## src/rtl/frame_capture_ctrl.sv

```systemverilog
// frame_capture_ctrl
// Sequences single-frame snapshots into ball_ram. The write gate (freeze) is
// released for exactly one active frame, then the frozen frame is handed to
// the flipdot stream generator through a start/busy handshake. A capture is
// started either by capture_req (one-shot) or, in auto mode, every FRAME_DIV
// frame ends after the previous stream has completed.
//
// Optional feature: define FRAME_CAPTURE_STATS_EN to build the
// frames_captured / req_overruns statistics counters. Without it both ports
// read as zero and the counter registers are not built.

module frame_capture_ctrl #(
  parameter int unsigned FRAME_DIV   = 4,
  parameter int unsigned ACK_TIMEOUT = 1024,
  parameter int unsigned CNT_W       = 16
) (
  input  logic             ball_clock,
  input  logic             reset_n,
  input  logic             v_sync,
  input  logic             capture_req,
  input  logic             auto_mode,
  input  logic             stream_busy,
  output logic             freeze,
  output logic             stream_start,
  output logic [2:0]       state,
  output logic             ack_timeout,
  output logic [CNT_W-1:0] frames_captured,
  output logic [CNT_W-1:0] req_overruns
);

  // Handshake timer only has to count up to ACK_TIMEOUT-1.
  localparam int unsigned    TMR_W       = (ACK_TIMEOUT > 1) ? $clog2(ACK_TIMEOUT) : 1;
  localparam logic [TMR_W-1:0] TMR_LAST  = TMR_W'(ACK_TIMEOUT - 1);
  // Auto mode re-arms with FRAME_DIV-1 frame ends to skip.
  localparam logic [7:0]     SKIP_RELOAD = 8'(FRAME_DIV - 1);

  typedef enum logic [2:0] {
    ST_IDLE      = 3'd0,
    ST_ARM       = 3'd1,
    ST_CAPTURE   = 3'd2,
    ST_HOLD_REQ  = 3'd3,
    ST_HOLD_BUSY = 3'd4
  } state_e;

  state_e           state_q, state_d;
  logic             v_sync_q;
  logic             vs_fall;
  logic [7:0]       skip_cnt_q, skip_cnt_d;
  logic [TMR_W-1:0] timer_q, timer_d;
  logic             freeze_q, freeze_d;
  logic             start_q, start_d;
  logic             ack_to_q, ack_to_d;
  logic             req_accept;
  logic             ack_expired;
  logic             hold_exit;

  // End of the active frame: v_sync was high last cycle and is low now.
  assign vs_fall    = v_sync_q & ~v_sync;
  // A request is only acted on while idle; elsewhere it is an overrun.
  assign req_accept = (state_q == ST_IDLE) & capture_req;

  // Delay v_sync by one cycle for falling-edge detection.
  always_ff @(posedge ball_clock or negedge reset_n) begin
    if (!reset_n) begin
      v_sync_q <= 1'b0;
    end else begin
      v_sync_q <= v_sync;
    end
  end

  // Next-state logic: sequencing, skip counter, handshake timer, sticky timeout.
  always_comb begin
    state_d     = state_q;
    skip_cnt_d  = skip_cnt_q;
    timer_d     = timer_q;
    ack_to_d    = ack_to_q;
    ack_expired = 1'b0;
    hold_exit   = 1'b0;

    case (state_q)
      ST_IDLE: begin
        if (req_accept) begin
          state_d    = ST_ARM;
          skip_cnt_d = 8'd0;
          ack_to_d   = 1'b0;
        end
      end

      ST_ARM: begin
        if (vs_fall) begin
          if (skip_cnt_q == 8'd0) begin
            state_d = ST_CAPTURE;
          end else begin
            skip_cnt_d = skip_cnt_q - 8'd1;
          end
        end
      end

      ST_CAPTURE: begin
        // The window closes at the end of the frame that was just written.
        if (vs_fall) begin
          state_d = ST_HOLD_REQ;
          timer_d = '0;
        end
      end

      ST_HOLD_REQ: begin
        // Busy already high on the first cycle counts as the acknowledge.
        if (stream_busy) begin
          state_d = ST_HOLD_BUSY;
        end else if (timer_q == TMR_LAST) begin
          ack_expired = 1'b1;
          hold_exit   = 1'b1;
        end else begin
          timer_d = timer_q + TMR_W'(1);
        end
      end

      ST_HOLD_BUSY: begin
        if (!stream_busy) begin
          hold_exit = 1'b1;
        end
      end

      default: begin
        state_d = ST_IDLE;
      end
    endcase

    if (ack_expired) begin
      ack_to_d = 1'b1;
    end

    // Leaving the hold: auto mode is sampled only on this cycle.
    if (hold_exit) begin
      if (auto_mode) begin
        state_d    = ST_ARM;
        skip_cnt_d = SKIP_RELOAD;
      end else begin
        state_d = ST_IDLE;
      end
    end
  end

  // Registered outputs derived from the upcoming state so they line up with it.
  always_comb begin
    freeze_d = (state_d != ST_CAPTURE);
    start_d  = (state_d == ST_HOLD_REQ) && (state_q != ST_HOLD_REQ);
  end

  // State, counters and registered outputs; freeze closes at once on reset.
  always_ff @(posedge ball_clock or negedge reset_n) begin
    if (!reset_n) begin
      state_q    <= ST_IDLE;
      skip_cnt_q <= 8'd0;
      timer_q    <= '0;
      freeze_q   <= 1'b1;
      start_q    <= 1'b0;
      ack_to_q   <= 1'b0;
    end else begin
      state_q    <= state_d;
      skip_cnt_q <= skip_cnt_d;
      timer_q    <= timer_d;
      freeze_q   <= freeze_d;
      start_q    <= start_d;
      ack_to_q   <= ack_to_d;
    end
  end

  assign freeze       = freeze_q;
  assign stream_start = start_q;
  assign state        = state_q;
  assign ack_timeout  = ack_to_q;

`ifdef FRAME_CAPTURE_STATS_EN
  logic             req_overrun;
  logic [CNT_W-1:0] frames_q;
  logic [CNT_W-1:0] overruns_q;

  assign req_overrun = (state_q != ST_IDLE) & capture_req;

  // Completed captures (wrapping) and ignored requests (saturating).
  always_ff @(posedge ball_clock or negedge reset_n) begin
    if (!reset_n) begin
      frames_q   <= '0;
      overruns_q <= '0;
    end else begin
      if (hold_exit) begin
        frames_q <= frames_q + CNT_W'(1);
      end
      if (req_overrun && (overruns_q != {CNT_W{1'b1}})) begin
        overruns_q <= overruns_q + CNT_W'(1);
      end
    end
  end

  assign frames_captured = frames_q;
  assign req_overruns    = overruns_q;
`else
  assign frames_captured = '0;
  assign req_overruns    = '0;
`endif

endmodule

```

## config.mk

```make
export PLATFORM = asap7
export DESIGN_NAME = frame_capture_ctrl
export DESIGN_NICKNAME = d
export VERILOG_FILES = /design/src/rtl/frame_capture_ctrl.sv
export SDC_FILE = /design/constraint.sdc
export NUM_CORES = 1
export LEC_CHECK = 0
export BUFFER_PORTS_ARGS = -buffer_cell BUFx2_ASAP7_75t_R
export CAP_MARGIN = 25
export CORE_MARGIN = 1.2
export CORE_UTILIZATION = 59
export CORNER = TC
export DETAILED_ROUTE_END_ITERATION = 10
export PLACE_DENSITY = 0.86
export RECOVER_POWER = 25
export SLEW_MARGIN = 20
export SYNTH_ARGS = -nofsm -noshare
export SYNTH_HDL_FRONTEND = slang
export SYNTH_SLANG_ARGS = --single-unit
```

## constraint.sdc

```tcl
# times in ps, capacitances in fF
create_clock -name ball_clock -period 580 [get_ports ball_clock]
set_clock_uncertainty 15 [all_clocks]
set_input_delay 174 -clock ball_clock [delete_from_list [all_inputs] [get_ports ball_clock]]
set_output_delay 174 -clock ball_clock [all_outputs]
set_load 2 [all_outputs]
```

-- After elaboration in Yosys (flattened, before gate mapping)
Cells that the tools add are included.
- logic and storage cells: 57
- memory bits (writable): 0
- memories kept: 0
- bits in read-only memories: 0
- bits in latches: 0
- flip-flop bits (word level): 25
- divide/modulo/power cells: 0
- eq/ne operators: 11
- shift operators: 0
- bitwise gates (word level): 3
- multipliers: 0
- muxes and demuxes: 26
- $lt $le $gt $ge: 0
- $add $sub $neg: 2
- reductions and logical operators: 8
- operators with widths (kind ; number):
    two-way mux 8 bit ; 5
    two-way mux 10 bit ; 3
    case mux 10 bit (2 select lines) ; 1
    two-way mux 3 bit ; 6
    case mux 8 bit (2 select lines) ; 1
    case mux 3 bit (5 select lines) ; 1
    adder 10 x 1 -> 10 bit (second input constant) ; 1
    == test 10 bit (second input constant) ; 1
    == test 3 x 2 -> 1 bit (second input constant) ; 3
    logical NOT 8 bit ; 1
    two-way mux 1 bit ; 8
    subtractor 8 x 1 -> 8 bit (second input constant) ; 1
    != test 2 bit (second input constant) ; 3
    != test 3 x 2 -> 1 bit (second input constant) ; 2
    nonzero test 2 bit ; 3
    AND reduction 4 bit ; 1
    == test 3 x 1 -> 1 bit (second input constant) ; 1
    == test 3 bit (second input constant) ; 1
    logical NOT 3 bit ; 1
    bitwise AND 1 bit ; 2
    case mux 1 bit (2 select lines) ; 1
    AND reduction 2 bit ; 1
    logical AND 1 bit ; 1
    NOT 1 bit ; 1

-- Depth between registers and ports, before layout
Gate-level depths: netlist (run 1).
- depth after elaboration: 7
- mapped depth: 7
- depth with buffers taken out: 6

-- Worst setup path after synthesis (run 1)
Ideal clock, no wire load.
- path type: input to register
- from: in v_sync
- to: reg skip_cnt_q[6]
- library setup time: 18.8 ps
- path buffers: 1
- arrival time: 331.7 ps
- stages on the path: 6
- path slack: 214.5 ps
- cell sequence: NOR2x1 > AND4x1 > BUFx2 > AND3x1 > OA21x2 > OA21x2
- cells in the longest elaborated chain, start to end: 6
- ends and longest elaborated chain (element ; line ; text):
    start, declared ; 19 ; input logic v_sync,
    NOT 1 bit * ; 58 ; assign vs_fall = v_sync_q & ~v_sync;
    bitwise AND 1 bit * ; 58 ;
    two-way mux 8 bit * ; 90 ; if (vs_fall) begin
    case mux 8 bit (2 select lines) * ; 80 ; case (state_q)
    two-way mux 8 bit ; 136 ; if (auto_mode) begin
    two-way mux 8 bit * ; 135 ; if (hold_exit) begin
    named net skip_cnt_d[6] ; 48 ; logic [7:0] skip_cnt_q, skip_cnt_d;
    end signal, assigned ; 162 ; skip_cnt_q <= skip_cnt_d;
    end, declared ; 48 ;
The timed path passes the listed nets; every way through them passes the cells marked *.
A chain may end at the register's enable or synchronous reset.

-- Worst setup path in the final report (run 1)
- from: reg state_q[0] (netlist: state[0])
- to: out state[0]
- RTL lines (element ; line ; text):
    start, declared ; 45 ; state_e state_q, state_d;
    start signal, assigned ; 161 ; state_q <= state_d;
    end, declared ; 25 ; output logic [2:0] state,
No word-level cell between the ends.

==> results.py, run 1 <==
metrics = {
    "worst_setup_path": {
        "crit_start": "state[0]",
        "crit_slowest_cell": "DFFASRHQNx1",
        "cp_max_fo": 9,
        "worstSetupStartpointType": "flip-flop",
        "slowest_delay_ps": 98,
        "cp.required_ps": 391,
        "worstSetupEndpointType": "primary output",
        "path_cells": "INVx2 -> BUFx2",
        "arrival_ps": 214,
        "cp_num_buf_inv": 2,
        "crit_family": "flip-flops",
        "path_class": "reg2out",
        "reg2reg_from": "timer_q[1]",
    },
    "cts": {
        "cts_max_level": 1,
        "clk_path_buf_depth": 2,
        "clockRootBuffer": "BUFx2",
        "cts_tree": "built",
        "clk_latency_ps": 50,
        "cts-resized-gates": 0,
        "clock_sinks": 25,
        "numCtsBuffers": 3,
        "path_clk_slew_ps": 41,
        "cts_hold_buf": 0,
        "cts_setup_buffers": 0,
    },
    "floorplan": {
        "pin_count": 44,
        "core_area_um2": 39.2,
        "die_h_um": 8.77,
        "start_util_pct": 61.1,
        "die_area_um2": 76.9,
        "die_w_um": 8.77,
        "rows": 23,
    },
    "timing": {
        "finalSetupTns_ps": 0,
        "setup_viol": 0,
        "worst_slew_margin_rel_pct": 66.1,
        "finalHoldViolations": 0,
        "fmax_mhz": 2480,
        "grt_setup_unrepaired": "false",
        "final-max-slew-violation-count": 0,
        "min_period_ps": 403,
        "fin_crit_sh_pct": 69.6,
        "worstMarginPinSlew_ps": 109,
    },
    "power": {
        "power_leakage_uw": 0.0163,
        "pwr-share-comb_pct": 47.6,
        "peakVddDrop_mv": 2.68,
        "switchingPower_uw": 90.4,
        "power.density_nw_per_um2": 8240,
        "p_seq_share_pct": 42.1,
        "total_power_uw": 212,
        "swShare_pct": 42.6,
        "p_int_uw": 122,
        "pwr-share-clk_pct": 10.2,
    },
    "route": {
        "ant_nets": 0,
        "wl_m4_um": 42,
        "vias_per_cell": 6.07,
        "dr_wl_m3_um": 176,
        "wl_um": 389,
        "m2_length_um": 155,
        "route.detailed.drc": 0,
        "wl_per_cell_um": 1.48,
        "first_iter_violations": 18,
        "routed-via-count": 1596,
        "first_pass_iters": 2,
    },
    "global_route": {
        "grt-ovfl-total": 0,
        "grt_first_pass_wirelength_um": 653,
        "grt_pass1_vias": 1504,
        "grt_start_max_net_pins": 26,
        "grt_use_total_pct": 6.51,
    },
    "job": {
        "maxCapViolations": 0,
    },
    "finish": {
        "nNetsFinal": 224,
        "stdcell_count": 263,
        "drive_above_1_share_pct": 24.4,
        "diodes": 0,
        "nFillCells": 254,
        "area_delta_synth_final_pct": 7.55,
    },
    "yosys": {
        "synth.largest_area_cell": "DFFASRHQNx1",
        "syn_avg_cell_area_um2": 0.129,
        "synth.cell_area_um2": 24.0,
        "synth-async-reset-ratio_pct": 100,
        "synth-seq-cells": 25,
        "synth_ff_type": "DFFASRHQNx1",
        "yosysWarnings": 1,
        "synth_top_area_share_pct": 39.6,
        "synth.distinct_cells": 33,
        "syn_inst": 186,
        "synth_seq_area_share_pct": 39.6,
        "synth_area_leaders": "DFFASRHQNx1 40%, BUFx2 11%, OA21x2 5.1%, NOR2x1 4.0%, AOI21x1 3.9%",
    },
    "hold_path": {
        "hp-class": "reg2reg",
        "min-delay-start": "ack_timeout",
    },
    "placement": {
        "portBuffers": 11,
        "dpl.hpwl_um": 315,
        "dp_cells": 259,
        "gp_congestion": 0.479,
    },
    "run_status": {
        "outcome": "finished, final reports clean",
    },
}
[routing by layer]
layer | part of all wire, % | track usage, %
M2 | 40 | 15.5
M3 | 45 | 12.3
M4 | 11 | 2.03
M5 | 3.6 | 2.11
M6 | 0 | 0
M7 | 0 | 0
[sequential cells by signal, indices dropped and copies added (netlist names)]
register,flops
ack_timeout,1
freeze,1
skip_cnt_q,8
state,3
stream_start,1
timer_q,10
v_sync_q,1
[cells by family (layout without fill, tap and decap cells)]
| kind of cell | after synthesis | in the layout | share of synthesized area (%) |
|---|---|---|---|
| AND/OR/NAND/NOR | 61 | 61 | 24.5 |
| buffers and inverters | 56 | 32 | 16.1 |
| AO/OA/AOI/OAI | 41 | 41 | 18.7 |
| flip-flops | 25 | 25 | 39.6 |
| other | 2 | 57 | 0.365 |
| XOR/XNOR | 1 | 1 | 0.670 |
[cell type report]
type	instances	area, um^2	area share [%]
clock buffer	4	0.292	1.13
tap	46	1.34	5.21
timing repair buffer	11	0.802	3.11
inverter	17	0.831	3.23
tie	57	2.49	9.68
multi-input combinational	103	10.5	40.9
sequential	25	9.48	36.8
[power by group through the flow]
| stage | registers [uW] | logic (uW) | clock network [uW] |
|---|---|---|---|
| floorplan | 84.7 | 103 | 0 |
| global placement | 90.6 | 99.7 | 0 |
| detailed placement | 91.2 | 100 | 0 |
| CTS | 89.5 | 101 | 22.1 |
| global route | 91.2 | 107 | 23.5 |
| finish | 89.5 | 101 | 21.7 |
[through the flow]
step	hold WS, ps	util (%)	setup WS (ps)	area (um^2)
3_3_place_gp	42.3	64.9	187	25.5
3_5_place_dp	43.4	64.9	185	25.5
5_1_grt	43.4	65.7	169	25.8
2_1_floorplan	40.2	-	214	26.4
6_report	40.3	65.7	177	25.8
4_1_cts	40.6	65.7	177	25.8
[cells in the mapped netlist, types with 3 or more instances]
master / number
AND3x1: 9
AND4x1: 6
OR4x2: 3
OA21x2: 12
AND3x2: 4
OAI21x1: 4
BUFx2: 36
AOI21x1: 8
OA211x2: 3
OR5x1: 3
NOR2x1: 11
INVx1: 14
OR3x1: 4
AND2x2: 6
AO21x1: 8
DFFASRHQNx1: 25
NAND2x1: 7
[placed cells by master, fill, tap and decap left out, drive strengths merged]
master	Yosys	final
OA211	3	3
OR2	3	3
BUF	39	15
OR5	4	4
OR3	4	4
AOI211	1	1
OR4	5	5
AO21	10	10
AND3	13	13
AO221	2	2
OAI22	1	1
XOR2	1	1
OAI21	4	4
AND5	2	2
NOR2	11	11
INV	17	17
AND4	6	6
AOI21	8	8
OA21	12	12
NAND2	7	7
DFFASRHQN	25	25
TIELO	1	32
TIEHI	1	25
AND2	6	6
[final timing paths]
path                                  to  slack [ps]  depth (start not counted)
setup reg to reg              timer_q[4]         251                          5
max in group asynchronous         freeze         376                          1
min in group asynchronous  skip_cnt_q[6]         118                          1
hold reg to reg              ack_timeout          40                          1
setup / recovery                state[0]         177                          2
hold / removal               ack_timeout          40                          1
(Power assumes the default switching activity.)
==> run 2, diff against run 1 <==
Settings changed: ABC_AREA set to 1, CORE_UTILIZATION 59 to 55, PLACE_DENSITY 0.86 to 0.8.
Clock period 580 ps to 380 ps, I/O delays scaled along.
==> results.py, run 2 <==
metrics = {
    "timing": {
        "grt_setup_unrepaired": "false",
        "finalSetupTns_ps": 0,
        "finalHoldViolations": 0,
        "fmax_mhz": 3020,
        "worstMarginPinSlew_ps": 112,
        "setup_viol": 0,
        "final-max-slew-violation-count": 0,
        "fin_crit_sh_pct": 87.2,
        "min_period_ps": 331,
        "worst_slew_margin_rel_pct": 65.1,
    },
    "floorplan": {
        "die_area_um2": 87.4,
        "pin_count": 44,
        "start_util_pct": 57.4,
        "core_area_um2": 46.3,
        "rows": 25,
        "die_w_um": 9.35,
        "die_h_um": 9.35,
    },
    "route": {
        "first_iter_violations": 6,
        "ant_nets": 0,
        "wl_um": 418,
        "wl_per_cell_um": 1.39,
        "vias_per_cell": 5.62,
        "route.detailed.drc": 0,
        "first_pass_iters": 2,
        "routed-via-count": 1693,
    },
    "yosys": {
        "synth.cell_area_um2": 26.6,
        "synth-seq-cells": 25,
        "synth.distinct_cells": 29,
        "synth_ff_type": "DFFASRHQNx1",
        "synth_top_area_share_pct": 35.7,
        "syn_inst": 214,
        "synth_most_common_cell": "BUFx2",
        "synth_area_leaders": "DFFASRHQNx1 36%, NOR2x1 9.9%, BUFx2 8.8%, INVx1 4.9%, AOI21x1 4.0%",
        "yosysWarnings": 1,
        "synth.largest_area_cell": "DFFASRHQNx1",
        "yosys-top-cells-count": "32 x BUFx2, 30 x INVx1, 30 x NOR2x1, 25 x DFFASRHQNx1, 12 x NAND2x1",
        "synth_seq_area_share_pct": 35.7,
        "syn_avg_cell_area_um2": 0.124,
        "synth-async-reset-ratio_pct": 100,
    },
    "power": {
        "total_power_uw": 378,
        "switchingPower_uw": 181,
        "p_seq_share_pct": 35.5,
        "power_leakage_uw": 0.0183,
        "pwr-share-clk_pct": 9.0,
        "pwr-share-comb_pct": 55.5,
        "swShare_pct": 47.8,
        "p_int_uw": 198,
        "peakVddDrop_mv": 2.66,
        "power.density_nw_per_um2": 13000,
    },
    "run_status": {
        "outcome": "finished, final reports clean",
    },
    "worst_setup_path": {
        "cp_max_fo": 6,
        "path_class": "reg2out",
        "cp.required_ps": 251,
        "worstSetupStartpointType": "flip-flop",
        "worstSetupEndpointType": "primary output",
        "arrival_ps": 202,
    },
    "cts": {
        "path_clk_slew_ps": 43,
        "numCtsBuffers": 3,
        "cts_tree": "built",
        "clock_sinks": 25,
        "clk_latency_ps": 51,
        "cts_hold_buf": 0,
        "cts_setup_buffers": 0,
        "cts-resized-gates": 0,
        "clk_path_buf_depth": 2,
        "cts_max_level": 1,
        "clockRootBuffer": "BUFx2",
    },
    "finish": {
        "utilization_pct": 62.6,
        "drive_above_1_share_pct": 20.3,
        "diodes": 0,
        "stdcell_count": 301,
        "design_area_um2": 29.0,
        "regMostFlops": "timer_q",
        "final_cell_mix": "32 x TIELOx1, 30 x INVx1, 30 x NOR2x1",
        "nNetsFinal": 258,
        "area_delta_synth_final_pct": 9.11,
        "largest_reg_flops": 10,
        "final_common_cell": "TIELOx1",
    },
    "global_route": {
        "grt_pass1_vias": 1583,
        "grt-ovfl-total": 0,
        "grt_start_max_net_pins": 26,
        "grt_use_total_pct": 6.13,
        "grtUsagem3_pct": 13.3,
        "gr-usage-m2_pct": 12.4,
        "use_m4_pct": 1.45,
        "grt_first_pass_wirelength_um": 699,
        "grt.busiest_layer": "M3",
    },
    "placement": {
        "dp_cells": 297,
        "portBuffers": 11,
        "placed_area_um2": 28.7,
        "dpl.hpwl_um": 337,
        "gp_congestion": 0.539,
    },
    "hold_path": {
        "hp-class": "in2reg",
    },
    "job": {
        "maxCapViolations": 0,
    },
}
## run 2: cell types whose count changed in the layout (fill, tap and decap cells not counted), sizes merged, moves of 4 or more
cell,change
AND3,-8
AND4,-6
INV,+15
NAND2,+7
NAND3,+5
NOR2,+24
OAI21,+4
OR4,-4
OR5,-4
## run 2: power by group through the flow
stage	Sequential [uW]	Clock, uW	Combinational, uW
after floorplan	130	0	201
after global placement	137	0	208
after detailed placement	137	0	210
after CTS	135	34.4	210
after global routing	137	36.4	222
final	134	34.1	210
## run 2: metal layers
metal | vias up | wire [um]
M6 | 0 | 0
M4 | 40 | 28
M1 | 654 | -
M5 | 0 | 31
M2 | 903 | 139
M3 | 96 | 218
M7 | - | 0
## run 2: cell families after synthesis
kind of cell | synth area share, %
AND/OR/NAND/NOR | 28.0
buffers and inverters | 15.4
AO/OA/AOI/OAI | 17.5
flip-flops | 35.7
XOR/XNOR | 3.02
other | 0.329
## run 2: area by class of cell
type                       instances  area [um^2]
inverter                          32         1.47
multi-input combinational        121         12.9
tie                               57         2.49
tap                               50         1.46
clock buffer                       4        0.292
timing repair buffer              12        0.889
sequential                        25         9.48
fill                             278         17.3
## run 2: critical path, stage by stage (launching register included)
cell and delay, ps:
DFFASRHQNx1 96, INVx3 28, BUFx2 28
## run 2: worst paths after layout
check	from	end	slack [ps]	depth (start not counted)
setup / recovery	state[0]	state[0]	49	2
hold / removal	v_sync	v_sync_q	43	1
setup reg to reg	timer_q[0]	skip_cnt_q[2]	66	7
hold reg to reg	timer_q[9]	timer_q[9]	44	1
max in group asynchronous	reset_n	freeze	237	1
min in group asynchronous	reset_n	skip_cnt_q[1]	57	1
## run 2: per-stage QoR
step / hold WS, ps / setup slack (ps)
finish: 43.1 / 48.6
global route: 40.4 / 41.7
CTS: 42.5 / 47.8
detailed placement: 45.3 / 44.7
global placement: 44.2 / 48.2
floorplan: 42.2 / 81.1
==> run 3, diff against run 2 <==
Settings changed: ABC_AREA 1 to unset, CORE_UTILIZATION 55 to 54.
==> results.py, run 3 (synthesis results as in run 1) <==
metrics = {
    "cts": {
        "numCtsBuffers": 3,
        "path_clk_slew_ps": 42,
        "cts_setup_buffers": 0,
        "cts-resized-gates": 0,
        "clock_sinks": 25,
        "clk_path_buf_depth": 2,
        "clk_latency_ps": 51,
        "cts_hold_buf": 0,
        "clockRootBuffer": "BUFx2",
        "cts_max_level": 1,
        "cts_tree": "built",
    },
    "timing": {
        "worst_slew_margin_rel_pct": 65.7,
        "worstMarginPinSlew_ps": 110,
        "grt_setup_unrepaired": "false",
        "fin_crit_sh_pct": 90.7,
        "final-max-slew-violation-count": 0,
        "finalSetupTns_ps": 0,
        "setup_viol": 0,
        "fmax_mhz": 2900,
        "finalHoldViolations": 0,
        "min_period_ps": 345,
    },
    "finish": {
        "multi_input_area_um2": 10.5,
        "final_cell_mix": "32 x TIELOx1, 25 x DFFASRHQNx1, 25 x TIEHIx1",
        "largest_reg_flops": 10,
        "area_delta_synth_final_pct": 8.34,
        "drive_above_1_share_pct": 24.4,
        "seq_area_um2": 9.48,
        "regMostFlops": "timer_q",
        "nNetsFinal": 224,
        "nFillCells": 259,
        "final_common_cell": "TIELOx1",
        "diodes": 0,
    },
    "power": {
        "power.density_nw_per_um2": 12900,
        "total_power_uw": 334,
        "power_leakage_uw": 0.0165,
        "peakVddDrop_mv": 2.71,
    },
    "global_route": {
        "grt_pass1_vias": 1503,
        "grt-ovfl-total": 0,
        "grt_use_total_pct": 6.39,
        "grt_first_pass_wirelength_um": 659,
        "grt_start_max_net_pins": 26,
    },
    "route": {
        "first_pass_iters": 2,
        "routed-via-count": 1618,
        "wl_per_cell_um": 1.55,
        "ant_nets": 0,
        "wl_m4_um": 51,
        "vias_per_cell": 6.11,
        "wl_um": 411,
        "first_iter_violations": 30,
        "dr_wl_m3_um": 182,
        "m2_length_um": 152,
        "route.detailed.drc": 0,
    },
    "run_status": {
        "outcome": "finished, final reports clean",
    },
    "worst_setup_path": {
        "crit_start": "state[0]",
        "ff2ff_path_depth": 5,
        "cp_max_fo": 9,
        "reg2reg_from": "timer_q[1]",
        "worstSetupEndpointType": "primary output",
        "path_class": "reg2out",
        "worstSetupStartpointType": "flip-flop",
        "arrival_ps": 216,
        "cp.required_ps": 251,
    },
    "placement": {
        "gp_congestion": 0.477,
        "portBuffers": 11,
        "dpl.hpwl_um": 327,
    },
    "floorplan": {
        "die_area_um2": 82.1,
        "die_w_um": 9.06,
        "die_h_um": 9.06,
        "core_area_um2": 42.7,
        "start_util_pct": 56.1,
        "pin_count": 44,
        "rows": 24,
    },
    "hold_path": {
        "worstHoldPathCells": 1,
        "hp-class": "reg2reg",
        "min-delay-start": "ack_timeout",
    },
    "job": {
        "maxCapViolations": 0,
    },
}
[run 3: power breakdown]
part / leakage (uW) / switching, uW / internal (uW)
clock network: 0.000512 / 23.8 / 19.2
registers: 0.00400 / 35.4 / 101
logic: 0.0120 / 80.5 / 74.1
total: 0.0165 / 140 / 194
[run 3: final timing paths]
| kind | end | slack [ps] |
|---|---|---|
| hold / removal | ack_timeout | 40 |
| setup / recovery | state[0] | 35 |
| max in group asynchronous | freeze | 238 |
| min in group asynchronous | skip_cnt_q[4] | 58 |
| setup reg to reg | timer_q[4] | 51 |
| hold reg to reg | ack_timeout | 40 |
[run 3: worst max-delay path: stages (launching register included)]
cell and delay [ps]:
DFFASRHQNx1 99, INVx2 35, BUFx2 30
[run 3: area by class of cell]
class	count	area share, %
multi-input combinational	103	40.6
sequential	25	36.5
tie	57	9.61
tap	48	5.39
inverter	17	3.20
timing repair buffer	11	3.09
clock buffer	4	1.63
[run 3: through the flow]
step           hold WS [ps]  std cells  worst slack, ps  instance area [um^2]  util (%)
4_1_cts                40.0        265             35.6                  26.0      60.8
3_3_place_gp           42.3        261             47.0                  25.5      59.8
5_1_grt                40.9        265             26.1                  26.0      60.8
3_5_place_dp           42.3        261             43.8                  25.5      59.8
2_1_floorplan          40.2        241             68.9                  26.4         -
6_report               39.6        265             35.4                  26.0      60.8
[run 3: per-layer routing]
layer  track usage [%]  part of all wire, %  vias to the layer above
M1                   -                    -                      611
M5                3.00                  5.8                        0
M4                2.26                   12                       27
M6                   0                    0                        0
M7                   0                    0                        -
M2                14.1                   37                      876
M3                12.0                   44                      104
